`src/rtl/audio_buffer_ctrl.sv`:
```
// audio_buffer_ctrl: sample-rate record/playback sequencer between a mic sample stream and a
// single-port sample BRAM. Build macro LOOP_PLAY_EN selects looping playback.
module audio_buffer_ctrl #(
   parameter int unsigned DATA_W  = 12,
   parameter int unsigned ADDR_W  = 15,
   parameter int unsigned DEPTH   = 32000,
   parameter int unsigned CLK_DIV = 6250
) (
   input  logic              clk,
   input  logic              reset,
   input  logic              enable_write,
   input  logic              enable_read,
   input  logic [DATA_W-1:0] sample_in,
   output logic [ADDR_W-1:0] mem_addr,
   output logic              mem_we,
   output logic [DATA_W-1:0] mem_wdata,
   input  logic [DATA_W-1:0] mem_rdata,
   output logic [DATA_W-1:0] sample_out,
   output logic              sample_out_valid,
   output logic              busy,
   output logic              done
);

   localparam int unsigned CNT_W = (CLK_DIV > 1) ? $clog2(CLK_DIV) : 1;
   localparam int unsigned LEN_W = ADDR_W + 1;
   localparam logic [CNT_W-1:0]  LAST_CNT = CNT_W'(CLK_DIV - 1);
   localparam logic [ADDR_W-1:0] LAST_IDX = ADDR_W'(DEPTH - 1);
   localparam logic [LEN_W-1:0]  FULL_LEN = LEN_W'(DEPTH);

   typedef enum logic [1:0] {StIdle, StRec, StPlay, StHold} state_e;

   state_e            state_q, state_d;
   logic [CNT_W-1:0]  cnt_q, cnt_d;
   logic [ADDR_W-1:0] mem_addr_q, mem_addr_d;
   logic              mem_we_q, mem_we_d;
   logic [DATA_W-1:0] mem_wdata_q, mem_wdata_d;
   logic [DATA_W-1:0] sample_out_q, sample_out_d;
   logic              valid_q, valid_d;
   logic              busy_q, busy_d;
   logic              done_q, done_d;
   logic [LEN_W-1:0]  rec_len_q, rec_len_d;
   logic              rd_pend_q, rd_pend_d;

   logic              tick;
   logic [LEN_W-1:0]  addr_inc;
   logic [LEN_W-1:0]  written;
   logic              last_play;

   assign tick      = (cnt_q == LAST_CNT);
   assign addr_inc  = {1'b0, mem_addr_q} + LEN_W'(1);
   // The index only advances the clk after a write, so a write in flight still counts.
   assign written   = {1'b0, mem_addr_q} + LEN_W'(mem_we_q);
   assign last_play = (addr_inc == rec_len_q);

   always_comb begin
      state_d      = state_q;
      cnt_d        = cnt_q;
      mem_addr_d   = mem_addr_q;
      mem_we_d     = 1'b0;
      mem_wdata_d  = mem_wdata_q;
      sample_out_d = sample_out_q;
      valid_d      = 1'b0;
      done_d       = 1'b0;
      rec_len_d    = rec_len_q;
      rd_pend_d    = 1'b0;

      unique case (state_q)
         StIdle: begin
            cnt_d = '0;
            if (enable_write) begin
               state_d    = StRec;
               mem_addr_d = '0;
            end else if (enable_read) begin
               state_d    = StPlay;
               mem_addr_d = '0;
            end
         end

         StRec: begin
            if (!enable_write) begin
               state_d   = StIdle;
               cnt_d     = '0;
               rec_len_d = written;
            end else begin
               cnt_d = tick ? '0 : cnt_q + CNT_W'(1);
               if (mem_we_q) begin
                  mem_addr_d = mem_addr_q + ADDR_W'(1);
               end
               if (tick) begin
                  mem_we_d    = 1'b1;
                  mem_wdata_d = sample_in;
                  if (mem_addr_q == LAST_IDX) begin
                     done_d    = 1'b1;
                     rec_len_d = FULL_LEN;
                     state_d   = StHold;
                     cnt_d     = '0;
                  end
               end
            end
         end

         StPlay: begin
            if (!enable_read) begin
               state_d = StIdle;
               cnt_d   = '0;
            end else if (rec_len_q == '0) begin
               done_d  = 1'b1;
               state_d = StHold;
               cnt_d   = '0;
            end else begin
               cnt_d = tick ? '0 : cnt_q + CNT_W'(1);
               // Address is already stable on index before the tick, so the BRAM output
               // is valid for capture one clk after the tick.
               if (tick) begin
                  rd_pend_d = 1'b1;
               end
               if (rd_pend_q) begin
                  sample_out_d = mem_rdata;
                  valid_d      = 1'b1;
                  if (last_play) begin
`ifdef LOOP_PLAY_EN
                     mem_addr_d = '0;
`else
                     done_d  = 1'b1;
                     state_d = StHold;
                     cnt_d   = '0;
`endif
                  end else begin
                     mem_addr_d = mem_addr_q + ADDR_W'(1);
                  end
               end
            end
         end

         StHold: begin
            cnt_d = '0;
            if (!enable_write && !enable_read) begin
               state_d = StIdle;
            end
         end

         default: begin
            state_d = StIdle;
            cnt_d   = '0;
         end
      endcase

      busy_d = (state_d == StRec) || (state_d == StPlay);
   end

   always_ff @(posedge clk or negedge reset) begin
      if (!reset) begin
         state_q      <= StIdle;
         cnt_q        <= '0;
         mem_addr_q   <= '0;
         mem_we_q     <= 1'b0;
         mem_wdata_q  <= '0;
         sample_out_q <= '0;
         valid_q      <= 1'b0;
         busy_q       <= 1'b0;
         done_q       <= 1'b0;
         rec_len_q    <= '0;
         rd_pend_q    <= 1'b0;
      end else begin
         state_q      <= state_d;
         cnt_q        <= cnt_d;
         mem_addr_q   <= mem_addr_d;
         mem_we_q     <= mem_we_d;
         mem_wdata_q  <= mem_wdata_d;
         sample_out_q <= sample_out_d;
         valid_q      <= valid_d;
         busy_q       <= busy_d;
         done_q       <= done_d;
         rec_len_q    <= rec_len_d;
         rd_pend_q    <= rd_pend_d;
      end
   end

   assign mem_addr         = mem_addr_q;
   assign mem_we           = mem_we_q;
   assign mem_wdata        = mem_wdata_q;
   assign sample_out       = sample_out_q;
   assign sample_out_valid = valid_q;
   assign busy             = busy_q;
   assign done             = done_q;

endmodule

```
`config.mk`:
```
export PLATFORM = asap7
export DESIGN_NAME = audio_buffer_ctrl
export DESIGN_NICKNAME = d
export VERILOG_FILES = /design/src/rtl/audio_buffer_ctrl.sv
export SDC_FILE = /design/constraint.sdc
export NUM_CORES = 1
export LEC_CHECK = 0
export BUFFER_PORTS_ARGS = -buffer_cell BUFx2_ASAP7_75t_R
export CORE_AREA = 0.8 0.8 11.9 12.1
export CORNER = BC
export CTS_CLUSTER_DIAMETER = 30
export DETAILED_ROUTE_END_ITERATION = 7
export DIE_AREA = 0 0 12.7 12.9
export PLACE_DENSITY_LB_ADDON = 0.1
export SKIP_CTS_REPAIR_TIMING = 1
export SKIP_LAST_GASP = 1
export SLEW_MARGIN = 20
export SYNTH_ARGS = -nofsm -noshare
export SYNTH_HDL_FRONTEND = slang
export SYNTH_SLANG_ARGS = --single-unit
```
`constraint.sdc`:
```
# times in ps, capacitances in fF
create_clock -name clk -period 270 [get_ports clk]
set_input_delay 27 -clock clk [delete_from_list [all_inputs] [get_ports clk]]
set_output_delay 27 -clock clk [all_outputs]
set_load 2 [all_outputs]
```
`asap7_excerpts/config.mk`:
```
# Excerpt of asap7/config.mk
# A value set with ?= is a default, which the design's own settings replace.
export DONT_USE_CELLS          = *x1p*_ASAP7* *xp*_ASAP7*
export DONT_USE_CELLS          += SDF* ICG*
export MIN_ROUTING_LAYER       ?= M2
export MIN_CLK_ROUTING_LAYER   ?= M4
export MAX_ROUTING_LAYER       ?= M7
```
`asap7_excerpts/tech.lef`:
```
# Excerpt of asap7/lef/asap7_tech_1x_201209.lef
LAYER M1
  TYPE ROUTING ;
  DIRECTION VERTICAL ;
  PITCH 0.036 ;
  WIDTH 0.018 ;
END M1
LAYER M2
  TYPE ROUTING ;
  DIRECTION HORIZONTAL ;
  WIDTH 0.018 ;
  PITCH 0.045 0.036 ;
END M2
LAYER M3
  TYPE ROUTING ;
  DIRECTION VERTICAL ;
  PITCH 0.036 ;
  WIDTH 0.018 ;
END M3
LAYER M4
  TYPE ROUTING ;
  DIRECTION HORIZONTAL ;
  PITCH 0.048 ;
  WIDTH 0.024 ;
END M4
LAYER M5
  TYPE ROUTING ;
  DIRECTION VERTICAL ;
  PITCH 0.048 ;
  WIDTH 0.024 ;
END M5
LAYER M6
  TYPE ROUTING ;
  DIRECTION HORIZONTAL ;
  PITCH 0.064 ;
  WIDTH 0.032 ;
END M6
LAYER M7
  TYPE ROUTING ;
  DIRECTION VERTICAL ;
  PITCH 0.064 ;
  WIDTH 0.032 ;
  TYPE ROUTING ;
  DIRECTION VERTICAL ;
END M7
# Excerpt of asap7/lef/asap7sc7p5t_28_R_1x_220121a.lef
SITE asap7sc7p5t
  CLASS CORE ;
  SIZE 0.054 BY 0.270 ;
END asap7sc7p5t
```
`asap7_excerpts/setRC.tcl`:
```
# Excerpt of asap7/setRC.tcl
# Resistance in kohm and capacitance in fF, per um of wire. Final timing uses extracted values instead.
set_layer_rc -layer M2 -resistance 4.62311E-02 -capacitance 1.84542E-01
set_layer_rc -layer M3 -resistance 3.63251E-02 -capacitance 1.53955E-01
set_layer_rc -layer M4 -resistance 2.03083E-02 -capacitance 1.89434E-01
set_layer_rc -layer M5 -resistance 1.93005E-02 -capacitance 1.71593E-01
set_layer_rc -layer M6 -resistance 1.18619E-02 -capacitance 1.76146E-01
set_layer_rc -layer M7 -resistance 1.25311E-02 -capacitance 1.47030E-01
set_wire_rc -signal -resistance 3.23151E-02 -capacitance 1.73323E-01
set_wire_rc -clock -resistance 5.13971E-02 -capacitance 1.44549E-01
```
`asap7_excerpts/cells.lib`:
```
/* An excerpt, not the whole library; the values are those that the flow read. Cells: for some kinds
   of gate, the type with the most total area after synthesis of run 1. Some cells of the worst
   setup path after layout of run 1 are included. Some of that path's arcs have their delay table,
   with only the index points near the path's slews and loads. Where several tables fit an arc's
   edges, the slowest sets its delay; tables that set no delay on this path are left out. Units and
   nominal conditions, the same in each file, are given once. Everything else is left out. */
/* asap7/lib/NLDM/asap7sc7p5t_AO_RVT_FF_nldm_211120.lib.gz */
library (asap7sc7p5t_AO_RVT_FF_nldm_211120) {
  delay_model : table_lookup;
  capacitive_load_unit (1,ff);
  leakage_power_unit : "1pW";
  time_unit : "1ps";
  voltage_unit : "1V";
  nom_temperature : 0;
  nom_voltage : 0.77;
  operating_conditions (PVT_0P77V_0C) {
    process : 1;
    temperature : 0;
    voltage : 0.77;
  }
  lu_table_template (delay_template_7x7_x1) {
    variable_1 : input_net_transition;
    variable_2 : total_output_net_capacitance;
  }
  cell (AO21x1_ASAP7_75t_R) {
    area : 0.08748;
    leakage_power () {
      value : 82.0151;
    }
    pin (Y) {
      direction : output;
      function : "(A1 * A2) + (B)";
      max_capacitance : 46.08;
    }
    pin (A1) {
      direction : input;
      capacitance : 0.620008;
    }
    pin (A2) {
      direction : input;
      capacitance : 0.634173;
    }
    pin (B) {
      direction : input;
      capacitance : 0.634463;
    }
  }
  cell (AO31x2_ASAP7_75t_R) {
    area : 0.23328;
    pin (Y) {
      direction : output;
      function : "(A1 * A2 * A3) + (B)";
      max_capacitance : 92.16;
      timing () {
        related_pin : "A2";
        timing_sense : positive_unate;
        timing_type : combinational;
        cell_fall (delay_template_7x7_x1) {
          index_1 ("10, 20, 40");
          index_2 ("1.44, 2.88");
          values ( \
            "15.2248, 17.4242", \
            "17.2747, 19.4893", \
            "20.326, 22.6253" \
          );
        }
      }
    }
    pin (A1) {
      direction : input;
      capacitance : 1.23661;
    }
    pin (A2) {
      direction : input;
      capacitance : 1.15767;
    }
    pin (A3) {
      direction : input;
      capacitance : 1.1476;
    }
    pin (B) {
      direction : input;
      capacitance : 0.995971;
    }
  }
}
/* asap7/lib/NLDM/asap7sc7p5t_INVBUF_RVT_FF_nldm_220122.lib.gz */
library (asap7sc7p5t_INVBUF_RVT_FF_nldm_211120) {
  lu_table_template (delay_template_7x7_x1) {
    variable_1 : input_net_transition;
    variable_2 : total_output_net_capacitance;
  }
  cell (BUFx6f_ASAP7_75t_R) {
    area : 0.1458;
    pin (Y) {
      direction : output;
      function : "A";
      max_capacitance : 184.32;
      timing () {
        related_pin : "A";
        timing_sense : positive_unate;
        timing_type : combinational;
        cell_fall (delay_template_7x7_x1) {
          index_1 ("10, 20, 40");
          index_2 ("11.52, 23.04");
          values ( \
            "17.745, 22.5971", \
            "20.795, 25.6444", \
            "25.426, 30.38" \
          );
        }
      }
    }
    pin (A) {
      direction : input;
      capacitance : 1.33316;
    }
  }
  cell (INVx1_ASAP7_75t_R) {
    area : 0.04374;
    leakage_power () {
      value : 32.6162;
    }
    pin (Y) {
      direction : output;
      function : "!A";
      max_capacitance : 46.08;
    }
    pin (A) {
      direction : input;
      capacitance : 0.683716;
    }
  }
}
/* asap7/lib/NLDM/asap7sc7p5t_OA_RVT_FF_nldm_211120.lib.gz */
library (asap7sc7p5t_OA_RVT_FF_nldm_211120) {
  lu_table_template (delay_template_7x7_x1) {
    variable_1 : input_net_transition;
    variable_2 : total_output_net_capacitance;
  }
  cell (OA211x2_ASAP7_75t_R) {
    area : 0.11664;
    pin (Y) {
      direction : output;
      function : "(A1 * B * C) + (A2 * B * C)";
      max_capacitance : 92.16;
      timing () {
        related_pin : "C";
        timing_sense : positive_unate;
        timing_type : combinational;
        when : "(A1 * A2 * B)";
        cell_fall (delay_template_7x7_x1) {
          index_1 ("5, 10");
          index_2 ("1.44, 2.88, 5.76");
          values ( \
            "27.1437, 30.0481, 34.6625", \
            "28.6706, 31.5883, 36.2155" \
          );
        }
      }
    }
    pin (A1) {
      direction : input;
      capacitance : 0.541166;
    }
    pin (A2) {
      direction : input;
      capacitance : 0.570419;
    }
    pin (B) {
      direction : input;
      capacitance : 0.437017;
    }
    pin (C) {
      direction : input;
      capacitance : 0.447261;
    }
  }
  cell (OAI21x1_ASAP7_75t_R) {
    area : 0.11664;
    pin (Y) {
      direction : output;
      function : "(!A1 * !A2) + (!B)";
      max_capacitance : 46.08;
      timing () {
        related_pin : "B";
        timing_sense : negative_unate;
        timing_type : combinational;
        when : "(!A1 * A2)";
        cell_rise (delay_template_7x7_x1) {
          index_1 ("10, 20");
          index_2 ("0.72, 1.44");
          values ( \
            "5.77036, 7.0775", \
            "7.50921, 9.28714" \
          );
        }
      }
    }
    pin (A1) {
      direction : input;
      capacitance : 1.23921;
    }
    pin (A2) {
      direction : input;
      capacitance : 1.07892;
    }
    pin (B) {
      direction : input;
      capacitance : 1.37889;
    }
  }
}
/* asap7/lib/NLDM/asap7sc7p5t_SIMPLE_RVT_FF_nldm_211120.lib.gz */
library (asap7sc7p5t_SIMPLE_RVT_FF_nldm_250407) {
  lu_table_template (delay_template_7x7) {
    variable_1 : input_net_transition;
    variable_2 : total_output_net_capacitance;
  }
  cell (AND2x2_ASAP7_75t_R) {
    area : 0.08748;
    cell_leakage_power : 91.3895;
    leakage_power () {
      value : 91.3895;
    }
    pin (Y) {
      direction : output;
      function : "(A * B)";
      max_capacitance : 92.16;
    }
    pin (A) {
      direction : input;
      capacitance : 0.565527;
    }
    pin (B) {
      direction : input;
      capacitance : 0.577011;
    }
  }
  cell (AND5x1_ASAP7_75t_R) {
    area : 0.11664;
    pin (Y) {
      direction : output;
      function : "(A * B * C * D * E)";
      max_capacitance : 368.64;
      timing () {
        related_pin : "A";
        timing_sense : positive_unate;
        timing_type : combinational;
        cell_fall (delay_template_7x7) {
          index_1 ("10, 20");
          index_2 ("5.76, 11.52, 23.04");
          values ( \
            "27.0141, 40.3863, 67.0058", \
            "30.1078, 43.4786, 70.0941" \
          );
        }
      }
    }
    pin (A) {
      direction : input;
      capacitance : 0.565781;
    }
    pin (B) {
      direction : input;
      capacitance : 0.521039;
    }
    pin (C) {
      direction : input;
      capacitance : 0.519626;
    }
    pin (D) {
      direction : input;
      capacitance : 0.519304;
    }
    pin (E) {
      direction : input;
      capacitance : 0.560405;
    }
  }
  cell (OR3x1_ASAP7_75t_R) {
    area : 0.08748;
    pin (Y) {
      direction : output;
      function : "(A) + (B) + (C)";
      max_capacitance : 46.08;
      timing () {
        related_pin : "A";
        timing_sense : positive_unate;
        timing_type : combinational;
        cell_fall (delay_template_7x7) {
          index_1 ("5, 10, 20");
          index_2 ("0.72, 1.44, 2.88");
          values ( \
            "17.9991, 20.5635, 24.8166", \
            "19.2306, 21.7854, 26.045", \
            "22.079, 24.6317, 28.8915" \
          );
        }
      }
    }
    pin (A) {
      direction : input;
      capacitance : 0.653695;
    }
    pin (B) {
      direction : input;
      capacitance : 0.613187;
    }
    pin (C) {
      direction : input;
      capacitance : 0.646268;
    }
  }
  cell (XNOR2x2_ASAP7_75t_R) {
    area : 0.16038;
    cell_leakage_power : 154.365;
    leakage_power () {
      value : 154.365;
    }
    pin (Y) {
      direction : output;
      function : "(A * B) + (!A * !B)";
      max_capacitance : 92.16;
    }
    pin (A) {
      direction : input;
      capacitance : 1.08224;
    }
    pin (B) {
      direction : input;
      capacitance : 1.01434;
    }
  }
}
/* asap7/lib/NLDM/asap7sc7p5t_SEQ_RVT_FF_nldm_220123.lib */
library (asap7sc7p5t_SEQ_RVT_FF_nldm_220123) {
  lu_table_template (delay_template_7x7) {
    variable_1 : input_net_transition;
    variable_2 : total_output_net_capacitance;
  }
  cell (DFFASRHQNx1_ASAP7_75t_R) {
    area : 0.37908;
    leakage_power () {
      value : 190.671;
    }
    pin (QN) {
      direction : output;
      function : "IQN";
      max_capacitance : 46.08;
      timing () {
        related_pin : "CLK";
        timing_sense : non_unate;
        timing_type : rising_edge;
        cell_fall (delay_template_7x7) {
          index_1 ("20, 40");
          index_2 ("1.44, 2.88, 5.76");
          values ( \
            "44.7739, 51.0991, 60.73", \
            "48.9207, 55.2367, 64.8754" \
          );
        }
      }
    }
    pin (CLK) {
      direction : input;
      capacitance : 0.503152;
    }
    pin (D) {
      direction : input;
      capacitance : 0.623429;
    }
    pin (RESETN) {
      direction : input;
      capacitance : 0.802909;
    }
    pin (SETN) {
      direction : input;
      capacitance : 1.16446;
    }
    ff (IQN,IQNN) {
      clear : "!SETN";
      clocked_on : "CLK";
      next_state : "!D";
      preset : "!RESETN";
    }
  }
}
```
# Word-level counts from Yosys, hierarchy flattened
# Cells that the tools add are included.
[totals]
regBits = 75
latchBits = 0
ram_bits = 0
rom_bits = 0
memories = 0
[op_classes]
add_sub_neg = 4
n_mul = 0
div_mod_pow = 0
magnitude_cmp = 0
eq_ne = 17
n_shift = 0
mux = 50
n_bitwise = 1
reduce_logical = 12
[ops]
columns = ["op", "n"]
rows = [
  ["15-bit two-way mux", 8],
  ["13-bit two-way mux", 8],
  ["16-bit two-way mux", 3],
  ["15-bit case mux with 3 select lines", 1],
  ["13-bit case mux with 3 select lines", 1],
  ["2-bit two-way mux", 10],
  ["1-bit two-way mux", 17],
  ["15-bit by 1-bit adder with 16-bit output", 1],
  ["15-bit by 1-bit adder with 16-bit output, second input constant", 1],
  ["16-bit == test", 1],
  ["16-bit zero test", 1],
  ["15-bit by 1-bit adder with 15-bit output, second input constant", 1],
  ["15-bit == test, second input constant", 1],
  ["13-bit by 1-bit adder with 13-bit output, second input constant", 1],
  ["13-bit == test, second input constant", 1],
  ["2-bit inequality test, second input constant", 6],
  ["2-bit case mux with 4 select lines", 1],
  ["8-bit AND reduction", 1],
  ["2-bit == test, second input constant", 3],
  ["3-bit AND reduction", 2],
  ["2-bit by 1-bit == test with 1-bit output, second input constant", 2],
  ["2-bit by 1-bit inequality test with 1-bit output, second input constant", 2],
  ["4-bit AND reduction", 1],
  ["3-bit inequality test, second input constant", 1],
  ["8 further kinds", 9],
]

# Logic depth before layout (Yosys ltp)
# Gate-level depths: netlist of run 1.
[depth]
depth_word = 9
mapped_depth = 11
mapped_depth_nobuf = 8

# Worst setup path before layout of run 1
# No wires, ideal clock.
[synth_path]
path_type = "flip-flop to flip-flop"
start = "register mem_addr_q[3], in the netlist mem_addr[3]"
end = "register mem_addr_q[10], in the netlist mem_addr[10]"
setup_ps = 15.4
arrival_ps = 286.0
t_required_ps = 254.6
slack_ps = -31.5
stages_incl_launch_ff = 11
n_path_buf = 2
synth_period_minus_slack_ps = 301.5
path_cell_list = "DFFASRHQNx1 > BUFx6f > OR5x1 > OR4x2 > OR3x1 > AND5x1 > AO31x2 > OA211x2 > BUFx3 > OR4x1 > OAI21x1"
[synth_between]
elab_chain_len = 6
elab_cells_between_ends = 12
[synth_lines]
columns = ["item", "line", "source"]
rows = [
  ["start: declaration", "34", "logic [ADDR_W-1:0] mem_addr_q, mem_addr_d;"],
  ["start signal: assignment", "167", "mem_addr_q <= mem_addr_d;"],
  ["15-bit by 1-bit adder with 15-bit output", "87, 129", ""],
  ["15-bit two-way mux", "120", "if (last_play) begin"],
  ["15-bit two-way mux", "117", "if (rd_pend_q) begin"],
  ["15-bit two-way mux", "106", "end else if (rec_len_q == '0) begin"],
  ["15-bit two-way mux", "103", "if (!enable_read) begin"],
  ["15-bit case mux with 3 select lines", "67", "unique case (state_q)"],
]
# Parallel ways exist; a longest one is shown, timed or not. The select of a mux whose other input is x is not followed.
# A chain may end at the register's enable or synchronous reset.

# Worst setup path in the final report of run 1
[layout_path]
start = "register mem_addr_q[3], in the netlist mem_addr[3]"
end = "register mem_addr_q[8], in the netlist mem_addr[8]"
# Same word-level chain as after synthesis.

# Use of the excerpt's cells after synthesis of run 1
[synth_cell_usage]
columns = ["cell", "n", "area_um2"]
rows = [
  ["DFFASRHQNx1", 75, 28.431],
  ["XNOR2x2", 25, 4.010],
  ["AO21x1", 45, 3.937],
  ["INVx1", 67, 2.931],
  ["AND2x2", 30, 2.624],
  ["OR3x1", 28, 2.449],
  ["OAI21x1", 16, 1.866],
  ["AND5x1", 5, 0.583],
  ["OA211x2", 4, 0.467],
  ["BUFx6f", 2, 0.292],
  ["AO31x2", 1, 0.233],
  ["types not in the excerpt (22)", 148, 15.061],
  ["all cells", 446, 62.884],
]

# Worst setup path after layout of run 1, arc by arc
# With extracted wires. A load is pins plus wire; the timer also models wire resistance, so a delay can differ from the table's value at that load.
[layout_launch]
path_type = "flip-flop to flip-flop"
launch_clk_at_ps = 48.6
[layout_path_arcs]
columns = ["cell", "arc", "edge_in_out", "wire_delay_in_ps", "input_slew_ps", "load_cap_fF", "cell_delay_ps", "t_out_ps"]
rows = [
  ["DFFASRHQNx1", "CLK -> QN", "rise -> fall", 0.0, 21.0, 2.29, 48.6, 97.2],
  ["OR5x2", "E -> Y", "fall -> fall", 0.2, 24.2, 4.98, 49.1, 146.5],
  ["OR4x2", "A -> Y", "fall -> fall", 0.4, 24.7, 3.25, 36.6, 183.5],
  ["OR3x1", "A -> Y", "fall -> fall", 0.6, 17.4, 1.65, 24.4, 208.5],
  ["AND5x1", "A -> Y", "fall -> fall", 0.2, 13.4, 1.97, 19.2, 227.9],
  ["AO31x2", "A2 -> Y", "fall -> fall", 0.3, 13.1, 0.51, 14.4, 242.6],
  ["OA211x2", "C -> Y", "fall -> fall", 0.0, 4.7, 4.45, 32.0, 274.7],
  ["BUFx6f", "A -> Y", "fall -> fall", 0.8, 20.0, 12.44, 20.2, 295.6],
  ["OR3x1", "A -> Y", "fall -> fall", 1.2, 15.9, 1.50, 23.6, 320.4],
  ["OAI21x1", "B -> Y", "fall -> rise", 0.1, 12.6, 0.75, 6.3, 326.8],
]
[layout_path_end]
arrival_ps = 326.8
t_required_ps = 304.3
slack_ps = -22.5

==> summary.md, run 1 <==
| Metric | Value |
|---|---|
| Crit path cell chain | `OR5x2 -> OR4x2 -> OR3x1 -> AND5x1 -> AO31x2 -> OA211x2 -> BUFx6f -> OR3x1 -> OAI21x1` |
| Clock latency on the worst-skew pair | `49 ps` |
| DRT iter0 DRCs | `117` |
| Area of the mapped netlist | `62.9 sq um` |
| Syn. warnings | `1` |
| Worst-Margin Slew | `205 ps` |
| DP HPWL | `977 microns` |
| RSZ-0062 raised after global routing | `yes` |
| Final Max Tran Viols | `0` |
| Clock transition at path regs | `21 ps` |
| GRT Total Usage | `0.0972` |
| Clk sink count | `75` |
| Setup crit end kind | `flip-flop` |
| Combinational share of power | `0.393` |
| Peak VDD IR | `5.87 mV` |
| Clock Power Share | `0.261` |
| Port Buffer Count | `70` |
| Data required, critical path | `304 ps` |
| First-pass GRT wire length | `2080 microns` |
| Slowest stage cell, crit path | `OR5x2` |
| Pwr dens | `13,400 nW/um^2` |
| Failing checks | `setup timing` |
| Final count of negative-setup-slack endpoints | `30` |
| Worst setup margin | `-22.5 ps` |
| Fin Clk Skew | `4.42 ps` |
| Leakage | `46.1 nW` |
| Most frequent cells in the layout | `BUFx2 (100), DFFASRHQNx1 (75), TIEHIx1 (75), INVx1 (67), BUFx3 (61)` |
| CTS Buf Count | `9` |
| Tmin final | `293 ps` |
| GP Congestion | `0.565` |
| Vias per Instance | `6.49` |
| Vias in the first global route | `4,419` |
| Clk Tree Root Cell | `BUFx4` |
| Sw Share | `0.377` |
| Number of diodes | `0` |
| Initial core utilization | `0.513` |
| Crit path DAT | `327 ps` |
| Die height | `12.9 microns` |
| Reg2reg start | `mem_addr[3]` |
| Drt first pass iters | `4` |
| Fin nets | `705` |
| Crit path from | `mem_addr[3]` |
| Top-Level Pins | `71` |
| Crit path launch type | `flip-flop` |
| Synth Instances | `446` |
| Syn Area/Cell | `0.141 sq um` |
| Switching power | `0.415 mW` |
| Sequential fraction of the synthesis area | `0.452` |
| Synth Register Bits | `75` |
| Total wire length | `1340 microns` |
| Layout cell share with drive strength beyond 1 | `0.411` |
| Overall Power | `1.10 mW` |
| Via count | `4,957` |
| Largest net degree at the start of global routing | `76` |
| Hold WC Path Type | `primary input to flip-flop` |
| Critical path's largest stage delay | `49 ps` |
| Most used cell, CP | `OR3x1` |
| M3 wire length | `663 microns` |
| H-tree Lvls | `3` |
| Hold Startpoint | `enable_write` |
| Most common cell after layout, fill and taps aside | `BUFx2` |
| Status | `complete, but fails checks` |
| DRT M2 WL | `505 microns` |
| Count of different cell masters after synthesis | `33` |
| Worst slew margin | `0.360` |
| Die area | `164 sq um` |
| Clk buf depth | `2` |
| Die width | `12.7 microns` |
| Final hold vios | `0` |
| Grt total ovfl | `0` |
| Routed wire length per instance | `1.75 microns` |
| Core Area | `123 sq um` |
| Final period util | `1.08` |
| Drc violations | `0` |
| Routed wl M4 | `129 microns` |
| Max-cap viol count | `0` |
| Crit-path max FO | `8` |
| Final ANT Viol Nets | `0` |
| Row cnt | `41` |
| FMAX | `3420 MHz` |
| Syn-to-layout area delta | `30.9%` |
| CTS tree | `built` |
| Flop pwr share | `0.345` |
| Post-layout util | `0.672` |
| Internal | `0.685 mW` |
| Setup CP Type | `flip-flop to flip-flop` |
kinds of logic after synthesis:
family,share of synthesized area
other cells,0.000696
buf+inv,0.0781
xor+xnor,0.0842
flops,0.452
simple gates,0.212
compound gates,0.173
synth_stat cells:
master        n  area (sq um)
OR4x1         9         0.919
AO21x1       45          3.94
AO31x2        1         0.233
NOR3x1        3         0.481
BUFx3         7         0.612
INVx1        67          2.93
XNOR2x2      25          4.01
OAI22x1       1         0.146
AO22x1        3         0.394
NAND2x1      16          1.40
OR5x1         3         0.350
AND3x1       14          1.22
INVx2         1        0.0583
BUFx6f        2         0.292
AND2x2       30          2.62
AOI22x1       4         0.583
OR3x1        28          2.45
TIEHIx1       1        0.0437
BUFx2        14          1.02
DFFASRHQNx1  75          28.4
OA211x2       4         0.467
XOR2x2        8          1.28
AO221x1       1         0.146
AND5x1        5         0.583
OA31x2        1         0.219
NOR2x1       14          1.22
OR4x2         1         0.117
AOI21x1       2         0.233
OAI21x1      16          1.87
AO32x1       13          1.52
OA21x2       11          1.12
AND4x1        9         0.919
OR2x2        12          1.05
final cells by class:
class | count | area [sq um]
Tap cell | 82 | 2.39
Timing Repair inverter | 1 | 0.0875
Inverter | 68 | 3.05
Sequential cell | 75 | 28.4
Clock buffer | 10 | 1.15
Multi-Input combinational cell | 280 | 29.7
Timing Repair Buffer | 167 | 13.5
Tie cell | 75 | 3.28
Fill cell | 636 | 40.2
Clock inverter | 6 | 0.758
through the flow:
step                TNS, ps  worst slack (ps)  std cells  hold slack, ps  instance area, sq um
floorplan              -392             -23.6        520            10.1                  66.2
global placement       -177             -11.6        704            41.9                  76.7
detailed placement     -274             -16.0        704            42.0                  76.7
CTS                    -399             -20.7        720           -11.6                  78.6
global route           -571             -27.6        764          0.0202                  82.3
finish                 -413             -22.5        764            2.06                  82.3
worst max-delay path: cells and delay by family, from the launching register on:
family	cells	cell delay, ps
AO/OA/AOI/OAI	3	53
buffers and inverters	1	20
flip-flops	1	49
AND/OR/NAND/NOR	5	153
power groups by stage:
stage / Combinational (mW) / Clock [mW] / Sequential, mW
CTS: 0.394 / 0.290 / 0.379
floorplan: 0.300 / 0 / 0.389
finish: 0.433 / 0.287 / 0.380
global placement: 0.389 / 0 / 0.386
detailed placement: 0.393 / 0 / 0.387
global route: 0.450 / 0.303 / 0.382
sequential cells by signal, indices dropped and copies added (netlist names):
signal and flops:
mem_addr 15, mem_we 1, cnt_q 13, done 1
busy 1, rec_len_q 16, sample_out_valid 1, mem_wdata 12
sample_out 12, rd_pend_q 1, state_q 2
final timing paths:
path | endpoint | slack [ps] | cells past startpoint
max | mem_addr[8] | -23 | 9
min | rec_len_q[6] | 2 | 3
max reg2reg | mem_addr[8] | -23 | 9
min reg2reg | rec_len_q[12] | 44 | 1
max in group asynchronous | mem_addr[8] | 193 | 4
min in group asynchronous | mem_addr[1] | 4 | 4
metal layers:
| layer | global-route usage | share of wire | vias to the layer above |
|---|---|---|---|
| M7 | 0 | 0 | - |
| M6 | 0 | 0 | 0 |
| M5 | 0.0249 | 0.027 | 2 |
| M4 | 0.0272 | 0.097 | 56 |
| M3 | 0.191 | 0.50 | 300 |
| M2 | 0.235 | 0.38 | 2709 |
| M1 | - | - | 1890 |
(Power assumes the default switching activity.)
==> inputs of run 2 (changes only) <==
==> constraint.sdc (replaced) <==
# times in ps, capacitances in fF
create_clock -name clk -period 270 [get_ports clk]
set_input_delay 40.5 -clock clk [delete_from_list [all_inputs] [get_ports clk]]
set_output_delay 40.5 -clock clk [all_outputs]
set_load 2 [all_outputs]
==> run 2 against run 1 <==
- the flow still finishes with violations (setup timing)
- fmax is 1.3% higher
- sequential cell count stayed put
- core utilization is 1.9 points lower
- final cell count is 4.6% lower
- register-to-register slack better by 4 ps
- design area is 2.8% lower
- worst setup slack better by 3.8 ps
- global-route usage is 0.15 points lower
- power is 3.3% higher
==> summary.md, run 2 (synthesized netlist as in run 1, its figures left out) <==
| Metric | Value |
|---|---|
| Status | `complete, but fails checks` |
| Failing checks | `setup timing` |
| Clk Tree Root Cell | `BUFx4` |
| Hold WS | `4.23 ps (+2.16 ps)` |
| Clk buf depth | `2 (unchanged)` |
| Grt total ovfl | `0 (unchanged)` |
| Die height | `12.9 microns (unchanged)` |
| Final hold vios | `0 (unchanged)` |
| Via count | `4,793 (-3.3%)` |
| Worst reg-to-reg setup slack | `-19 ps (+4 ps)` |
| Total wire length | `1270 microns (-5.1%)` |
| Fin Clk Skew | `2.88 ps (-1.55 ps)` |
| Worst setup margin | `-18.7 ps (+3.79 ps)` |
| DRT iter0 DRCs | `107 (-8.5%)` |
| Reg2reg start | `mem_addr[3]` |
| Routed wire length per instance | `1.74 microns (-0.54%)` |
| Fin nets | `670 (-5.0%)` |
| End of the critical path | `mem_addr[1]` |
| Drc violations | `0 (unchanged)` |
| Worst slew margin | `0.704 (+0.343)` |
| Setup crit end kind | `flip-flop` |
| Fill count | `674 (+6.0%)` |
| Final period util | `1.07 (-0.0140)` |
| FMAX | `3460 MHz (+1.3%)` |
| Crit path DAT | `323 ps (-4 ps)` |
| GRT Total Usage | `0.0957 (-0.00148)` |
| CTS Buf Count | `9 (unchanged)` |
| Placed instance area | `76.8 sq um (+0.11%)` |
| Port Buffer Count | `70 (unchanged)` |
| DP HPWL | `988 microns (+1.1%)` |
| H-tree Lvls | `3 (unchanged)` |
| RSZ-0062 raised after global routing | `yes` |
| Vias per Instance | `6.57 (+1.3%)` |
| Die width | `12.7 microns (unchanged)` |
| Final ANT Viol Nets | `0 (unchanged)` |
| Peak VDD IR | `5.98 mV (+2.0%)` |
| Post-Place Worst Slack | `-15.5 ps (+0.540 ps)` |
| Setup TNS | `-352 ps (+61.0 ps)` |
| Drt first pass iters | `2 (-2)` |
| Final Max Tran Viols | `0 (unchanged)` |
| Layout cell share with drive strength beyond 1 | `0.380 (-0.0303)` |
| Leakage | `44.5 nW (-3.4%)` |
| CTS tree | `built` |
| Crit-path max FO | `8 (unchanged)` |
| Tmin final | `289 ps (-3.79 ps)` |
| Crit path launch type | `flip-flop` |
| Clock latency on the worst-skew pair | `47 ps (-2 ps)` |
| Clock transition at path regs | `18 ps (-3 ps)` |
| First-pass GRT wire length | `2050 microns (-1.5%)` |
| Number of diodes | `0 (unchanged)` |
| Worst-Margin Slew | `94.8 ps (-110 ps)` |
| Syn-to-layout area delta | `27.3%` |
| Final count of negative-setup-slack endpoints | `29 (-3.3%)` |
| Worst r2r path cells | `9 (unchanged)` |
| Pwr dens | `14,200 nW/um^2 (+6.3%)` |
| DRT M2 WL | `488 microns (-3.4%)` |
| Data required, critical path | `304 ps (about the same)` |
| M3 wire length | `619 microns (-6.6%)` |
| Worst R2R End | `mem_addr[1]` |
| Most frequent cells in the layout | `DFFASRHQNx1 (75), TIEHIx1 (75), BUFx2 (71), INVx1 (67), BUFx3 (58)` |
| GP Congestion | `0.565 (-0.14%)` |
| Hold-critical path depth | `2 (-1)` |
| Hold WC Path Type | `primary input to flip-flop` |
| Row cnt | `41 (unchanged)` |
| Setup CP Type | `flip-flop to flip-flop` |
| Routed wl M4 | `122 microns (-5.4%)` |
| Largest register FFs | `16 (unchanged)` |
| Core Area | `123 sq um (unchanged)` |
| Vias in the first global route | `4,409 (-0.23%)` |
| Largest net degree at the start of global routing | `35 (-54%)` |
| Die area | `164 sq um (unchanged)` |
| Clk sink count | `75 (unchanged)` |
| Max-cap viol count | `0 (unchanged)` |
| Reg with most FFs | `rec_len_q` |
| Top-Level Pins | `71 (unchanged)` |
| Initial core utilization | `0.513 (unchanged)` |
| Non-Filler Cell Area, Final | `80.0 sq um (-2.8%)` |
| Crit path from | `mem_addr[3]` |
-- run 2: metal layers --
| layer | up-vias | share of wire | global-route usage |
|---|---|---|---|
| M1 | 1816 | - | - |
| M2 | 2633 | 0.39 | 0.225 |
| M3 | 294 | 0.49 | 0.190 |
| M4 | 50 | 0.096 | 0.0238 |
| M5 | 0 | 0.029 | 0.0319 |
| M6 | 0 | 0 | 0 |
| M7 | - | 0 | 0 |
-- run 2: metrics by stage --
stage | power (mW) | util | instances
after floorplan | 0.689 | - | 520
after global placement | 0.776 | 0.627 | 705
after detailed placement | 0.780 | 0.627 | 705
after CTS | 1.13 | 0.645 | 721
after global routing | 1.17 | 0.653 | 729
final | 1.14 | 0.653 | 729
-- run 2: report_power, final --
part,switching (mW),internal (mW),total [mW]
logic,0.203,0.201,0.404
clock network,0.147,0.206,0.353
registers,0.0363,0.343,0.379
-- run 2: layout make-up --
class	instances	area, sq um	share of cell area
clock inverters	1	0.102	0.00128
multi-input cells	279	29.7	0.372
repair buffers	133	10.8	0.135
clock buffers	15	2.14	0.0268
well taps	82	2.39	0.0299
flip-flops and latches	75	28.4	0.355
inverters	68	3.05	0.0381
repair inverters	1	0.0875	0.00109
tie cells	75	3.28	0.0410
-- run 2: worst min path at each step --
| stage | start | end |
|---|---|---|
| 6_report | sample_in[6] | mem_wdata[6] |
| 2_1_floorplan | reset | busy |
| 3_5_place_dp | rec_len_q[6] | rec_len_q[6] |
| 4_1_cts | sample_in[6] | mem_wdata[6] |
| 3_3_place_gp | rec_len_q[12] | rec_len_q[12] |
| 5_1_grt | sample_in[10] | mem_wdata[10] |
-- run 2: worst max-delay path, stage by stage (launching register included) --
cell	delay [ps]
DFFASRHQNx1	47
OR5x1	47
OR4x2	38
NAND2x1	15
AND5x1	33
AO31x2	17
OA211x2	25
BUFx6f	19
AO21x1	13
AO32x1	18
==> inputs of run 3 (changes only) <==
--- a/config.mk
+++ b/config.mk
@@ -6,12 +6,12 @@
 export NUM_CORES = 1
 export LEC_CHECK = 0
 export BUFFER_PORTS_ARGS = -buffer_cell BUFx2_ASAP7_75t_R
-export CORE_AREA = 0.8 0.8 11.9 12.1
+export CORE_AREA = 0.8 0.8 15.4 15.6
 export CORNER = BC
 export CTS_CLUSTER_DIAMETER = 30
 export DETAILED_ROUTE_END_ITERATION = 7
-export DIE_AREA = 0 0 12.7 12.9
-export PLACE_DENSITY_LB_ADDON = 0.1
+export DIE_AREA = 0 0 16.2 16.4
+export PLACE_DENSITY = 0.47
 export SKIP_CTS_REPAIR_TIMING = 1
 export SKIP_LAST_GASP = 1
 export SLEW_MARGIN = 20
==> run 3 against run 2 <==
- the run still ends with setup timing unresolved
- final cell count is 4.0% higher
- clock power is 12% lower
- design area rose by 0.67%
- fmax about the same
- sequential power about the same
- die area is 62% higher
- highest routed layer unchanged
==> summary.md, run 3 (synthesized netlist as in run 1, its figures left out) <==
| Metric | Value |
|---|---|
| Setup TNS | `-296 ps (+55.4 ps)` |
| Fin nets | `673 (+0.45%)` |
| Data required, critical path | `305 ps (about the same)` |
| Hold WC Path Type | `primary input to async pin` |
| GRT M2 Usage | `0.159 (-0.0661)` |
| Clock transition at path regs | `19 ps (about the same)` |
| Clock latency on the worst-skew pair | `48 ps (about the same)` |
| Failing checks | `setup timing` |
| Drc violations | `0 (unchanged)` |
| Vias per Instance | `6.30 (-4.1%)` |
| GRT Total Usage | `0.0658 (-0.0299)` |
| Syn-to-layout area delta | `28.1%` |
| H-tree Lvls | `3 (unchanged)` |
| Busiest grt layer | `M2` |
| Setup crit end kind | `flip-flop` |
| Final count of negative-setup-slack endpoints | `28 (-3.4%)` |
| Setup CP Type | `flip-flop to flip-flop` |
| Most used cell, CP | `OA211x2` |
| Core Area | `213 sq um (+73%)` |
| Clk sink count | `75 (unchanged)` |
| Largest register FFs | `16 (unchanged)` |
| Area of the multi-input gates | `29.7 sq um (-0.29%)` |
| Crit-path max FO | `10 (+2)` |
| Total wire length | `1430 microns (+12%)` |
| DP HPWL | `1100 microns (+11%)` |
| Clk buf depth | `2 (unchanged)` |
| RSZ-0062 raised after global routing | `yes` |
| Layout cell share with drive strength beyond 1 | `0.380 (about the same)` |
| Grt total ovfl | `0 (unchanged)` |
| Worst setup margin | `-18.9 ps (-0.218 ps)` |
| Final ANT Viol Nets | `0 (unchanged)` |
| Port Buffer Count | `70 (unchanged)` |
| Tmin final | `289 ps (+0.218 ps)` |
| Placed instance area | `77.9 sq um (+1.5%)` |
| Peak VDD IR | `3.68 mV (-39%)` |
| Final hold vios | `0 (unchanged)` |
| CTS Buf Count | `9 (unchanged)` |
| CTS tree | `built` |
| Die area | `266 sq um (+62%)` |
| First-pass GRT wire length | `2210 microns (+8.0%)` |
| Vias in the first global route | `4,436 (+0.61%)` |
| M4 GRT Util | `0.0184 (-0.00544)` |
| Fill count | `1,110 (+65%)` |
| Routed wire length per instance | `1.88 microns (+8.2%)` |
| Non-Filler Cell Area, Final | `80.6 sq um (+0.67%)` |
| Status | `complete, but fails checks` |
| Most frequent cells in the layout | `DFFASRHQNx1 (75), TIEHIx1 (75), BUFx2 (72), INVx1 (67), BUFx3 (60)` |
| Number of diodes | `0 (unchanged)` |
| Crit path DAT | `324 ps (about the same)` |
| Final period util | `1.07 (about the same)` |
| FF+latch area | `28.4 sq um (unchanged)` |
| Max-cap viol count | `0 (unchanged)` |
| Pwr dens | `13,800 nW/um^2 (-3.0%)` |
| Via count | `4,778 (-0.31%)` |
| Fin Clk Skew | `3.48 ps (+0.608 ps)` |
| Drt first pass iters | `4 (+2)` |
| Die width | `16.2 microns (+28%)` |
| Worst slew margin | `0.650 (-0.0535)` |
| Critical path's largest stage delay | `48 ps (about the same)` |
| Clk Tree Root Cell | `BUFx4` |
| Crit path cell chain | `OR5x1 -> OR4x1 -> XNOR2x2 -> OA211x2 -> AO31x2 -> OA211x2 -> BUFx6f -> INVx6 -> AO32x1` |
| Reg with most FFs | `rec_len_q` |
| M3 usage | `0.128 (-0.0620)` |
| Initial core utilization | `0.296 (-0.217)` |
| GP Congestion | `0.570 (+0.92%)` |
| Top-Level Pins | `71 (unchanged)` |
| Post-layout util | `0.379 (-0.274)` |
| FMAX | `3460 MHz (about the same)` |
| Crit path launch type | `flip-flop` |
| Final Max Tran Viols | `0 (unchanged)` |
| DRT iter0 DRCs | `68 (-36%)` |
| Row cnt | `54 (+32%)` |
| Die height | `16.4 microns (+27%)` |
| Leakage | `44.3 nW (-0.37%)` |
| Largest net degree at the start of global routing | `31 (-11%)` |
| Slowest stage cell, crit path | `OR5x1` |
| Worst-Margin Slew | `112 ps (+17.1 ps)` |
## run 3: cell types whose count changed in the layout (fill, tap and decap cells not counted), sizes merged
cell	delta
INV	+1
BUF	+1
OAI22	+1
## run 3: final timing paths
kind / startpoint / endpoint / slack, ps / depth (start not counted)
worst max-delay path: mem_addr[3] / mem_addr[14] / -19 / 9
worst min-delay path: reset / sample_out[9] / 3 / 1
worst max register to register: mem_addr[3] / mem_addr[14] / -19 / 9
worst min register to register: rec_len_q[12] / rec_len_q[12] / 43 / 1
max in group asynchronous: reset / rec_len_q[2] / 193 / 2
min in group clk: sample_in[8] / mem_wdata[8] / 4 / 2
## run 3: per-layer routing
metal	wire, microns	up-vias	share of wire
M1	-	1826	-
M2	607	2669	0.43
M3	677	230	0.48
M4	97	53	0.068
M5	42	0	0.029
M6	0	0	0
M7	0	-	0
## run 3: cell type report
cell class | instances | share of cell area
clock buffers | 13 | 0.0203
clock inverters | 3 | 0.00271
inverters | 68 | 0.0378
multi-input cells | 280 | 0.368
flip-flops and latches | 75 | 0.353
well taps | 108 | 0.0391
tie cells | 75 | 0.0407
repair buffers | 136 | 0.138
## run 3: worst max-delay path, delay by kind of cell, from the launching register on
kind / cells / cell delay (ps)
XOR/XNOR: 1 / 21
flip-flops: 1 / 45
AO/OA/AOI/OAI: 4 / 94
buffers and inverters: 2 / 28
AND/OR/NAND/NOR: 2 / 83
## run 3: report_power, final
| group | total [mW] | switching [mW] | internal [mW] |
|---|---|---|---|
| registers | 0.377 | 0.0351 | 0.342 |
| logic | 0.424 | 0.209 | 0.215 |
| clock network | 0.309 | 0.153 | 0.156 |
## run 3: stage by stage
stage               hold slack [ps]  total power, mW  std cells  setup slack [ps]
floorplan                      23.6            0.689        520             -23.6
global placement               44.0            0.799        734             -14.5
detailed placement             43.6            0.799        734             -17.3
CTS                            1.71             1.11        750             -21.4
global route                  0.602             1.15        758             -24.5
finish                         3.00             1.11        758             -18.9
